## config.mk

```make
export PLATFORM = ihp-sg13g2
export DESIGN_NAME = cic_comb
export DESIGN_NICKNAME = d
export VERILOG_FILES = /design/src/rtl/cic_pkg.sv /design/src/rtl/comb_stage.sv /design/src/rtl/cic_comb.sv
export SDC_FILE = /design/constraint.sdc
export NUM_CORES = 1
export LEC_CHECK = 0
export BUFFER_PORTS_ARGS = -buffer_cell sg13g2_buf_1
export CAP_MARGIN = 25
export CELL_PAD_IN_SITES_DETAIL_PLACEMENT = 1
export CELL_PAD_IN_SITES_GLOBAL_PLACEMENT = 2
export CORE_MARGIN = 25
export CORE_UTILIZATION = 36
export CTS_CLUSTER_DIAMETER = 120
export DETAILED_ROUTE_END_ITERATION = 7
export PLACE_DENSITY = 0.85
export SLEW_MARGIN = 15
export SYNTH_ARGS = -nofsm -noshare
export SYNTH_HDL_FRONTEND = slang
export SYNTH_HIERARCHICAL = 1
export SYNTH_SLANG_ARGS = --single-unit
```

## constraint.sdc

```tcl
create_clock -name clk -period 3.6 [get_ports clk]
set_clock_uncertainty 0.1 [all_clocks]
set_input_delay 0.54 -clock clk [delete_from_list [all_inputs] [get_ports clk]]
set_output_delay 0.54 -clock clk [all_outputs]
set_load 0.01 [all_outputs]
```

## src/rtl/cic_pkg.sv

```systemverilog
// Shared helpers for the CIC decimator: counter sizing and integrator bit growth.
package cic_pkg;

  // Width of a counter that spans 0..r-1 (never narrower than one bit).
  function automatic int unsigned cnt_width(int unsigned r);
    return (r < 2) ? 1 : $clog2(r);
  endfunction

  // CIC gain growth in bits; integrators size m as input width plus this.
  function automatic int unsigned gain_bits(int unsigned s, int unsigned r);
    return s * $clog2(r);
  endfunction

endpackage

```

## src/rtl/comb_stage.sv

```systemverilog
// One first-order differentiator: y = x - d, with d loaded from x when en is high.
module comb_stage #(
  parameter int unsigned m = 17
) (
  input  logic         clk,
  input  logic         clr,
  input  logic         en,
  input  logic [m-1:0] x,
  output logic [m-1:0] y
);

  logic [m-1:0] d_q;

  always_ff @(posedge clk) begin
    if (clr) begin
      d_q <= '0;
    end else if (en) begin
      d_q <= x;
    end
  end

  assign y = x - d_q;

endmodule

```

## src/rtl/cic_comb.sv

```systemverilog
// Decimating comb section of a CIC decimator: samples in every r clocks, s comb stages.
// Define CIC_COMB_ROUND_EN to round half up instead of truncating the dropped LSBs.
module cic_comb
  import cic_pkg::*;
#(
  parameter int unsigned m = 17,
  parameter int unsigned o = 16,
  parameter int unsigned r = 8,
  parameter int unsigned s = 3
) (
  input  logic         clk,
  input  logic         clr,
  input  logic [m-1:0] in,
  output logic [o-1:0] out,
  output logic         stb
);

  localparam int unsigned cw = cnt_width(r);
  localparam logic [cw-1:0] cnt_max = cw'(r - 1);

  logic [cw-1:0] cnt_q;
  logic          tick;
  logic [m-1:0]  x [s+1];
  logic [m-1:0]  xs_adj;
  logic [o-1:0]  out_q;
  logic          stb_q;

  assign tick = (cnt_q == cnt_max);

  always_ff @(posedge clk) begin
    if (clr) begin
      cnt_q <= '0;
    end else if (tick) begin
      cnt_q <= '0;
    end else begin
      cnt_q <= cnt_q + cw'(1);
    end
  end

  assign x[0] = in;

  for (genvar k = 0; k < s; k++) begin : g_stage
    comb_stage #(
      .m(m)
    ) u_stage (
      .clk(clk),
      .clr(clr),
      .en (tick),
      .x  (x[k]),
      .y  (x[k+1])
    );
  end

`ifdef CIC_COMB_ROUND_EN
  if (m > o) begin : g_round
    // Half an output LSB; the sum wraps in m bits like the rest of the datapath.
    localparam logic [m-1:0] round_inc = m'(1) << (m - o - 1);
    assign xs_adj = x[s] + round_inc;
  end else begin : g_no_round
    assign xs_adj = x[s];
  end
`else
  assign xs_adj = x[s];
`endif

  if (m > o) begin : g_drop_lsb
    logic unused_lsb;
    assign unused_lsb = ^xs_adj[m-o-1:0];
  end

  always_ff @(posedge clk) begin
    if (clr) begin
      out_q <= '0;
      stb_q <= 1'b0;
    end else begin
      stb_q <= tick;
      if (tick) begin
        out_q <= xs_adj[m-1 -: o];
      end
    end
  end

  assign out = out_q;
  assign stb = stb_q;

endmodule

```

Yosys cells after proc, flatten, opt, wreduce, memory -nomap -nowiden
Cells that the tools add are included.
Storage, ports and cells
  flip-flop bits (word level): 71
  output and inout bits: 17
  word-level logic and storage cells: 12
Operators by class
  $add $sub $neg: 4
  eq/ne operators: 1
  reduce and logical (&&, ||, !) cells: 1
Operator list (count)
  subtractor 17 bit: 3
  adder 3 x 1 -> 3 bit (second input constant): 1
  equality test 3 bit (second input constant): 1
  OR reduction 2 bit: 1

Logic depth before layout (Yosys ltp)
Gate-level depths: netlist (run 1).
  word-level depth: 3
  gate-level depth with buffers: 28
  depth with buffers taken out: 27

Modules after synthesis
The synthesis (run 1) kept the hierarchy.
By module, submodules not included
  comb_stage: times used 3, cells an instance 242, area each 2979.1 sq um, sequential area each 832.8 sq um
  cic_comb: times used 1, cells an instance 83, area each 1636.6 sq um, sequential area each 979.8 sq um

Least setup slack after synthesis (run 1)
Ideal clock, no wire load.
  path kind: in2reg
  from: input in[1]
  to: register out_q[14] (netlist: out[14])
  arrival: 3581 ps
  data required time: 3375 ps
  slack: -206 ps
  stages on the path: 22
  buffers on the path: 0
  cells stage by stage: nand2b_1 > a221oi_1 > o21ai_1 > a221oi_1 > o21ai_1 > a21oi_2 > nor4_1 > nor3_1 > nand4_1 > xnor2_1 > nor4_1 > nor4_1 > nand4_1 > xor2_1 > nor4_1 > o21ai_1 > o21ai_1 > nand3_1 > a21oi_2 > xnor2_1 > nand2_2 > a21oi_2
RTL lines
  start: declaration: line cic_comb.sv:13  | input logic [m-1:0] in,
  end signal: assignment: line cic_comb.sv:78  | out_q <= xs_adj[m-1 -: o];
  end: declaration: line cic_comb.sv:25  | logic [o-1:0] out_q;

==> results of run 1 <==
[registers in the layout (all words and copies together) (netlist names)]
| name | count |
|---|---|
| stb | 1 |
| cnt_q | 3 |
| g_stage.u_stage/d_q | 51 |
| out | 16 |
[metrics by stage]
step           power [mW]  setup TNS (ns)  std cells  hold WS [ns]  setup WS (ns)
2_1_floorplan        1.21          -0.254        875         0.170         -0.109
3_3_place_gp         1.27           -1.26       1038         0.186         -0.301
3_5_place_dp         1.28           -2.11       1038         0.189         -0.432
4_1_cts              2.26               0       1073         0.196       0.000504
5_1_grt              2.33           -1.50       1096         0.212         -0.358
6_report             2.26         -0.0990       1096         0.192        -0.0521
[path summary, 6_finish.rpt]
path / start / to / cells past startpoint
setup / recovery: in[1] / out[14] / 33
setup reg to reg: g_stage[0].u_stage/d_q[1] / out[15] / 29
hold / removal: out[13] / out[13] / 2
hold reg to reg: out[13] / out[13] / 2
[worst min-delay path, stage by stage (launching register included)]
cell and delay [ns]:
dfrbpq_1 0.17, nand2_1 0.04, a21oi_1 0.05
[repair_timing]
item | in CTS | in global routing
gates resized for setup | 7 | 50
setup endpoints to repair | 4 | 8
pin swaps | 15 | 38
setup buffers | 9 | 24
[routing by layer]
layer | share of wire | wire length [um] | global-route usage
Metal2 | 0.56 | 11700 | 0.140
Metal3 | 0.43 | 9080 | 0.0934
Metal5 | 0 | 0 | 0
Metal4 | 0.012 | 260 | 0.000272
[power groups by stage]
stage	clock (mW)	sequential, mW	combinational (mW)
floorplan	0	1.09	0.126
global placement	0	1.09	0.186
detailed placement	0	1.09	0.190
CTS	0.988	1.08	0.194
global route	1.02	1.08	0.235
finish	0.967	1.08	0.209
[area by class of cell]
type                            count  area [um^2]
Fill cell                        2150        14700
Clock buffer                       17          749
Multi-Input combinational cell    652         6680
Sequential cell                    71         3480
Inverter                           37          218
Clock inverter                      9         49.0
Tie cell                           71          515
Timing Repair Buffer              239         1920
==> out/results.ini, run 1 <==
[global_routing]
grt_pass1_vias=6186
grt_pass1_wl_um=34300
grt-ovfl-total=0
grt_max_degree=17
antenna_found_initial=0
grt_use_total=0.0572

[finish]
drive_gt1_frac=0.104
fin_util=0.480
fin_nets=1108
antenna_cells=0
final_cell_mix=buf_1, nand2_1, a21oi_1, nand2b_1, tiehi
final_area_mm2=0.0136
syn_to_final_growth_pct=28.9
mostFrequentLayoutCell=buf_1

[yosys]
syn_area_mm2=0.0106
syn-instance-count=808
yosys_warnings=6
syn_avg_cell_area_um2=13.1

[timing]
rsz0062_at_grt=yes
fmax_mhz=274
worst_pin_slew_ns=0.320
drv_slew=0
setup_ws_ns=-0.0521
slew_headroom=0.872
finalSetupViolations=3
layout_min_cycle_time_ns=3.65
hold_viol=0
drv_fanout=1
post-route-period-util=1.01

[clock_tree]
clockBufferDepth=2
cts_sinks=71
numCtsBuffers=17
cts_hold_buf=0
cts-root-buf=buf_8
cts_tree=built
clk_pin_slew_ns=0.03
ctsHtreeMaxLevel=4
clk_latency_ns=0.30

[floorplan]
io_pins=36
core_area_mm2=0.0283
dieArea_mm2=0.0490
fp-row-count=44
die_y_um=221
tap_cells=0
start_util=0.373
die_w_um=221

[critical_path]
critPathMaxStageDelay_ns=0.17
crit_arrival_ns=3.72
end_kind=flop
critPathBufInv=9
path_delay_family=compound AO/OA/AOI/OAI gates
crit_top_cell=o21ai_1
worstSetupStartpointType=input port
r2r_slack_ns=0.02
slowest_stage=o21ai_1
required_ns=3.67
path_class=in2reg
worstPathMaxFanout=7

[placement]
io_buffers=35
globalplace.congestion=0.494
placed_area_mm2=0.0122
dpl.hpwl_um=16100

[routing]
finalWirelength_um=21100
detail-route-antenna-nets=0
drtIter0Drc=278
vias=5929
drc=0
wl_per_cell_um=19.2
viasPerCell=5.41
dr.pass1.iters=4

[outcome]
status=finished with violations
failed_checks=max-fanout violations, negative setup slack

[power_and_ir_drop]
seq_power_share=0.478
internal_power_mw=1.84
p_comb_frac=0.093
swShare=0.184
p_switching_mw=0.416
p_leak_nw=861
power_density_mw_per_mm2=166
clkPwrFrac=0.429
peakVddDrop_uv=8610

[run]
cap_violations=0

[worst_hold_path]
min_path_type=reg2reg

Note: power is estimated with default switching activity, not from simulation.
==> inputs of run 2 (changes only) <==
ABC_AREA = 1   (was unset)
CORE_UTILIZATION = 35   (was 36)
PLACE_DENSITY = 0.84   (was 0.85)
==> run 2 against run 1 <==
Against the previous run:
- sequential power hardly changed
- wire length is 30% lower
- register-to-register slack improved by 0.51 ns
- largest power group unchanged
- final cell count fell by 28%
- the run ends with max-fanout violations unresolved
- utilization decreased by 5.9 points
- total power is 0.98% higher
- worst hold slack better by 0.0025 ns
- fmax grew 14%
==> out/results.ini, run 2 <==
[outcome]
status=finished with violations
failed_checks=max-fanout violations

[finish]
drive_gt1_frac=0.0904
fillers=1808
final_area_mm2=0.0102
antenna_cells=0
final_cell_mix=nand2_1, inv_1, dfrbpq_1, tiehi, a21oi_1
largest_reg_flops=51
mostFrequentLayoutCell=nand2_1
syn_to_final_growth_pct=18.4
largest_register=g_stage.u_stage/d_q
fin_nets=797

[timing]
hold_viol=0
layout_min_cycle_time_ns=3.19
rsz0062_at_grt=no
post-route-period-util=0.887
drv_fanout=1
drv_slew=0
slew_headroom=0.907
setup_tns_ns=0
finalSetupViolations=0
worst_pin_slew_ns=0.232
fmax_mhz=313

[clock_tree]
cts_tree=built
cts_sinks=71
post_cts_resize_count=0
clk_latency_ns=0.30
cts_hold_buf=0
clockBufferDepth=2
postCtsSetupBuffers=0
ctsHtreeMaxLevel=4
clk_pin_slew_ns=0.03
numCtsBuffers=17
cts-root-buf=buf_8

[global_routing]
antenna_found_initial=0
grt-ovfl-total=0
grt_pass1_wl_um=24600
grt_max_degree=17
grt_use_total=0.0489
grt_pass1_vias=4515

[routing]
viasPerCell=5.25
detail-route-antenna-nets=0
wl_per_cell_um=18.7
drtIter0Drc=198
metal4_length_um=40
wirelength_metal2_um=7740
finalWirelength_um=14700
topRoutingLayerUsed=Metal4
drc=0
metal3WireLength_um=6920
dr.pass1.iters=4
vias=4120

[yosys]
syn_area_mm2=0.00861
syn_avg_cell_area_um2=13.3
yosys_warnings=6
syn-instance-count=646

[critical_path]
worstPathMaxFanout=3
crit_arrival_ns=3.27
critPathMaxStageDelay_ns=0.15
crit_top_cell=nand2_2
path_delay_family=simple AND/OR/NAND/NOR gates
critPathBufInv=4
required_ns=3.68
slowest_stage=o21ai_1
path_class=in2reg
end_kind=flop
worstSetupStartpointType=input port

[power_and_ir_drop]
seq_power_share=0.475
p_comb_frac=0.103
p_leak_nw=837
peakVddDrop_uv=3750
power_density_mw_per_mm2=223
swShare=0.192
clkPwrFrac=0.422
p_switching_mw=0.437
internal_power_mw=1.84

[floorplan]
io_pins=36
dieArea_mm2=0.0428
core_area_mm2=0.0242
tap_cells=0
die_y_um=207
start_util=0.356
fp-row-count=41
die_w_um=207

[placement]
io_buffers=35
dpl.hpwl_um=11900
placed_area_mm2=0.00939
globalplace.congestion=0.497

[run]
cap_violations=0

[worst_hold_path]
min_path_type=reg2reg

run 2: final cells by class:
| cell class | count | area, um^2 | share of cell area |
|---|---|---|---|
| multi-input combinational | 473 | 4480 | 0.439 |
| sequential | 71 | 3480 | 0.341 |
| clock buffer | 17 | 749 | 0.0735 |
| tie | 71 | 515 | 0.0506 |
| timing repair buffer | 64 | 464 | 0.0456 |
| inverter | 80 | 459 | 0.0450 |
| clock inverter | 9 | 49.0 | 0.00481 |
run 2: worst paths after layout:
| check | start | endpoint | slack, ns | depth (start not counted) |
|---|---|---|---|---|
| max | in[0] | out[15] | 0.41 | 38 |
| min | out[12] | out[12] | 0.19 | 2 |
| max reg2reg | g_stage[0].u_stage/d_q[0] | out[15] | 0.53 | 38 |
| min reg2reg | out[12] | out[12] | 0.19 | 2 |
run 2: routing by layer:
metal / GRT usage / up-vias
Metal5: 0 / -
Metal4: 0 / 0
Metal2: 0.115 / 1782
Metal1: - / 2325
Metal3: 0.0838 / 13
run 2: power groups by stage:
stage	clock, mW	combinational (mW)	sequential, mW
2_1_floorplan	0	0.191	1.09
5_1_grt	1.02	0.271	1.08
3_5_place_dp	0	0.238	1.09
3_3_place_gp	0	0.229	1.09
6_report	0.961	0.236	1.08
4_1_cts	0.984	0.238	1.08
run 2: tightest hold or removal path: stages, from the launching register on:
cell,delay [ns]
dfrbpq_1,0.17
nand3_1,0.04
nand2_1,0.04
run 2: metrics by stage:
stage               cells  setup slack [ns]  total power [mW]  hold slack (ns)   util
finish                785             0.407              2.28            0.194  0.422
CTS                   785             0.392              2.30            0.199  0.422
global placement      759             0.256              1.32            0.183  0.389
floorplan             713             0.601              1.28            0.170      -
global route          785            0.0498              2.37            0.211  0.422
detailed placement    759            0.0847              1.33            0.190  0.389
==> inputs of run 3 (changes only) <==
CORE_ASPECT_RATIO = 0.75   (was unset)
CORE_UTILIZATION = 39   (was 35)
PLACE_DENSITY = 0.88   (was 0.84)
TNS_END_PERCENT = 5   (was unset)
clock period = 3.3 ns   (was 3.6 ns; I/O delays follow)
==> run 3 against run 2 <==
Against the previous run:
- total power up 10%
- global-route usage rose by 0.88 points
- worst hold slack hardly changed
- final cell count rose by 1.8%
- wire length is 8.3% higher
- count of clock-buffer cells in the layout is the same
- die area decreased by 7.5%
- the run still ends with max-fanout violations unresolved
- critical path depth is the same
- critical path type unchanged
==> out/results.ini, run 3 (synthesis results as in run 2) <==
[routing]
viasPerCell=5.26
vias=4206
finalWirelength_um=15900
metal4_length_um=166
detail-route-antenna-nets=0
metal3WireLength_um=5770
wl_per_cell_um=19.9
drtIter0Drc=214
wirelength_metal2_um=9980
drc=0
dr.pass1.iters=4

[clock_tree]
cts_tree=built
clockBufferDepth=2
clk_pin_slew_ns=0.03
cts-root-buf=buf_8
ctsHtreeMaxLevel=4
cts_sinks=71
cts_hold_buf=0
clk_latency_ns=0.30
numCtsBuffers=17

[placement]
io_buffers=35
globalplace.congestion=0.468
placed_area_mm2=0.00942
dpl.hpwl_um=12600
pre_cts_ws_ns=-0.197

[power_and_ir_drop]
power.total_mw=2.51
p_leak_nw=654
p_comb_frac=0.109
internal_power_mw=2.01
clkPwrFrac=0.420
peakVddDrop_uv=5800
p_switching_mw=0.491
swShare=0.196
power_density_mw_per_mm2=242
seq_power_share=0.471

[timing]
fmax_mhz=331
layout_min_cycle_time_ns=3.02
drv_slew=0
slew_headroom=0.908
hold_viol=0
drv_fanout=1
worst_pin_slew_ns=0.232
post-route-period-util=0.916
finalSetupViolations=0
setup_ws_ns=0.279

[critical_path]
end_kind=flop
critPathMaxStageDelay_ns=0.13
slowest_stage=o21ai_1
crit_arrival_ns=3.10
path_class=in2reg
worstSetupStartpointType=input port
required_ns=3.37
crit_top_cell=nand2_2
r2r_slack_ns=0.33
worstPathMaxFanout=3

[floorplan]
fp-row-count=33
tap_cells=0
dieArea_mm2=0.0396
die_w_um=222
core_area_mm2=0.0213
io_pins=36
die_y_um=179
start_util=0.404

[outcome]
failed_checks=max-fanout violations
status=finished with violations

[worst_hold_path]
min_path_type=reg2reg

[finish]
largest_reg_flops=51
antenna_cells=0
fin_util=0.485
largest_register=g_stage.u_stage/d_q
syn_to_final_growth_pct=20.2
multi_input_area_mm2=0.00452
final_area_mm2=0.0103
fin_nets=811
mostFrequentLayoutCell=nand2_1
final_cell_mix=nand2_1, inv_1, buf_1, dfrbpq_1, tiehi
drive_gt1_frac=0.106
fillers=1569
seqCellArea_mm2=0.00348

[global_routing]
grt-ovfl-total=0
grt_pass1_vias=4493
grt_use_total=0.0577
grt_max_degree=17
antenna_found_initial=0
grt_pass1_wl_um=27300

[run]
cap_violations=0

==> run 3: cell types whose count changed in the layout (fill, tap and decap cells not counted), moves of 3 or more <==
cell     previous run  this run
inv_2               4         7
nand2_1            92        88
nor2_2              7        10
nor2_1             35        32
nand2_2            40        44
inv_1              82        79
buf_1              64        77
==> run 3: stage by stage <==
step | std cells | hold slack, ns | setup TNS [ns]
floorplan | 713 | 0.170 | 0
CTS | 789 | 0.198 | 0
finish | 799 | 0.194 | 0
global route | 799 | 0.206 | -0.0215
global placement | 763 | 0.182 | 0
detailed placement | 763 | 0.189 | -0.272
==> run 3: power by group through the flow <==
stage               Clock, mW  Combinational (mW)  Sequential [mW]
floorplan                   0               0.208             1.19
global placement            0               0.252             1.19
detailed placement          0               0.262             1.19
CTS                      1.07               0.265             1.18
global route             1.11               0.311             1.18
finish                   1.05               0.273             1.18
==> run 3: worst paths after layout <==
check,depth (start not counted),end,start
setup / recovery,38,out[14],in[1]
hold / removal,2,out[6],out[6]
setup reg to reg,38,out[14],g_stage[0].u_stage/d_q[0]
hold reg to reg,2,out[6],out[6]
==> run 3: cell type report <==
type | count | area share
sequential | 71 | 0.336
multi-input combinational | 473 | 0.437
clock inverter | 9 | 0.00474
tie | 71 | 0.0498
timing repair buffer | 78 | 0.0549
inverter | 80 | 0.0449
clock buffer | 17 | 0.0725
==> run 3: worst max-delay path, delay by kind of cell <==
kind | cells | cell delay [ns]
AO/OA/AOI/OAI | 4 | 0.39
XOR/XNOR | 1 | 0.13
buffers and inverters | 6 | 0.41
AND/OR/NAND/NOR | 27 | 1.67
==> run 3: what timing repair did <==
item | 4_1_cts | 5_1_grt
endpoints found under the setup margin | 0 | 2
gates resized for setup | 0 | 14
setup buffers | 0 | 10
==> run 3: routing by layer <==
metal / global-route usage / share of wire / vias to the layer above
Metal5: 0 / 0.00044 / -
Metal4: 0 / 0.010 / 2
Metal1: - / - / 2356
Metal3: 0.0796 / 0.36 / 39
Metal2: 0.161 / 0.63 / 1809
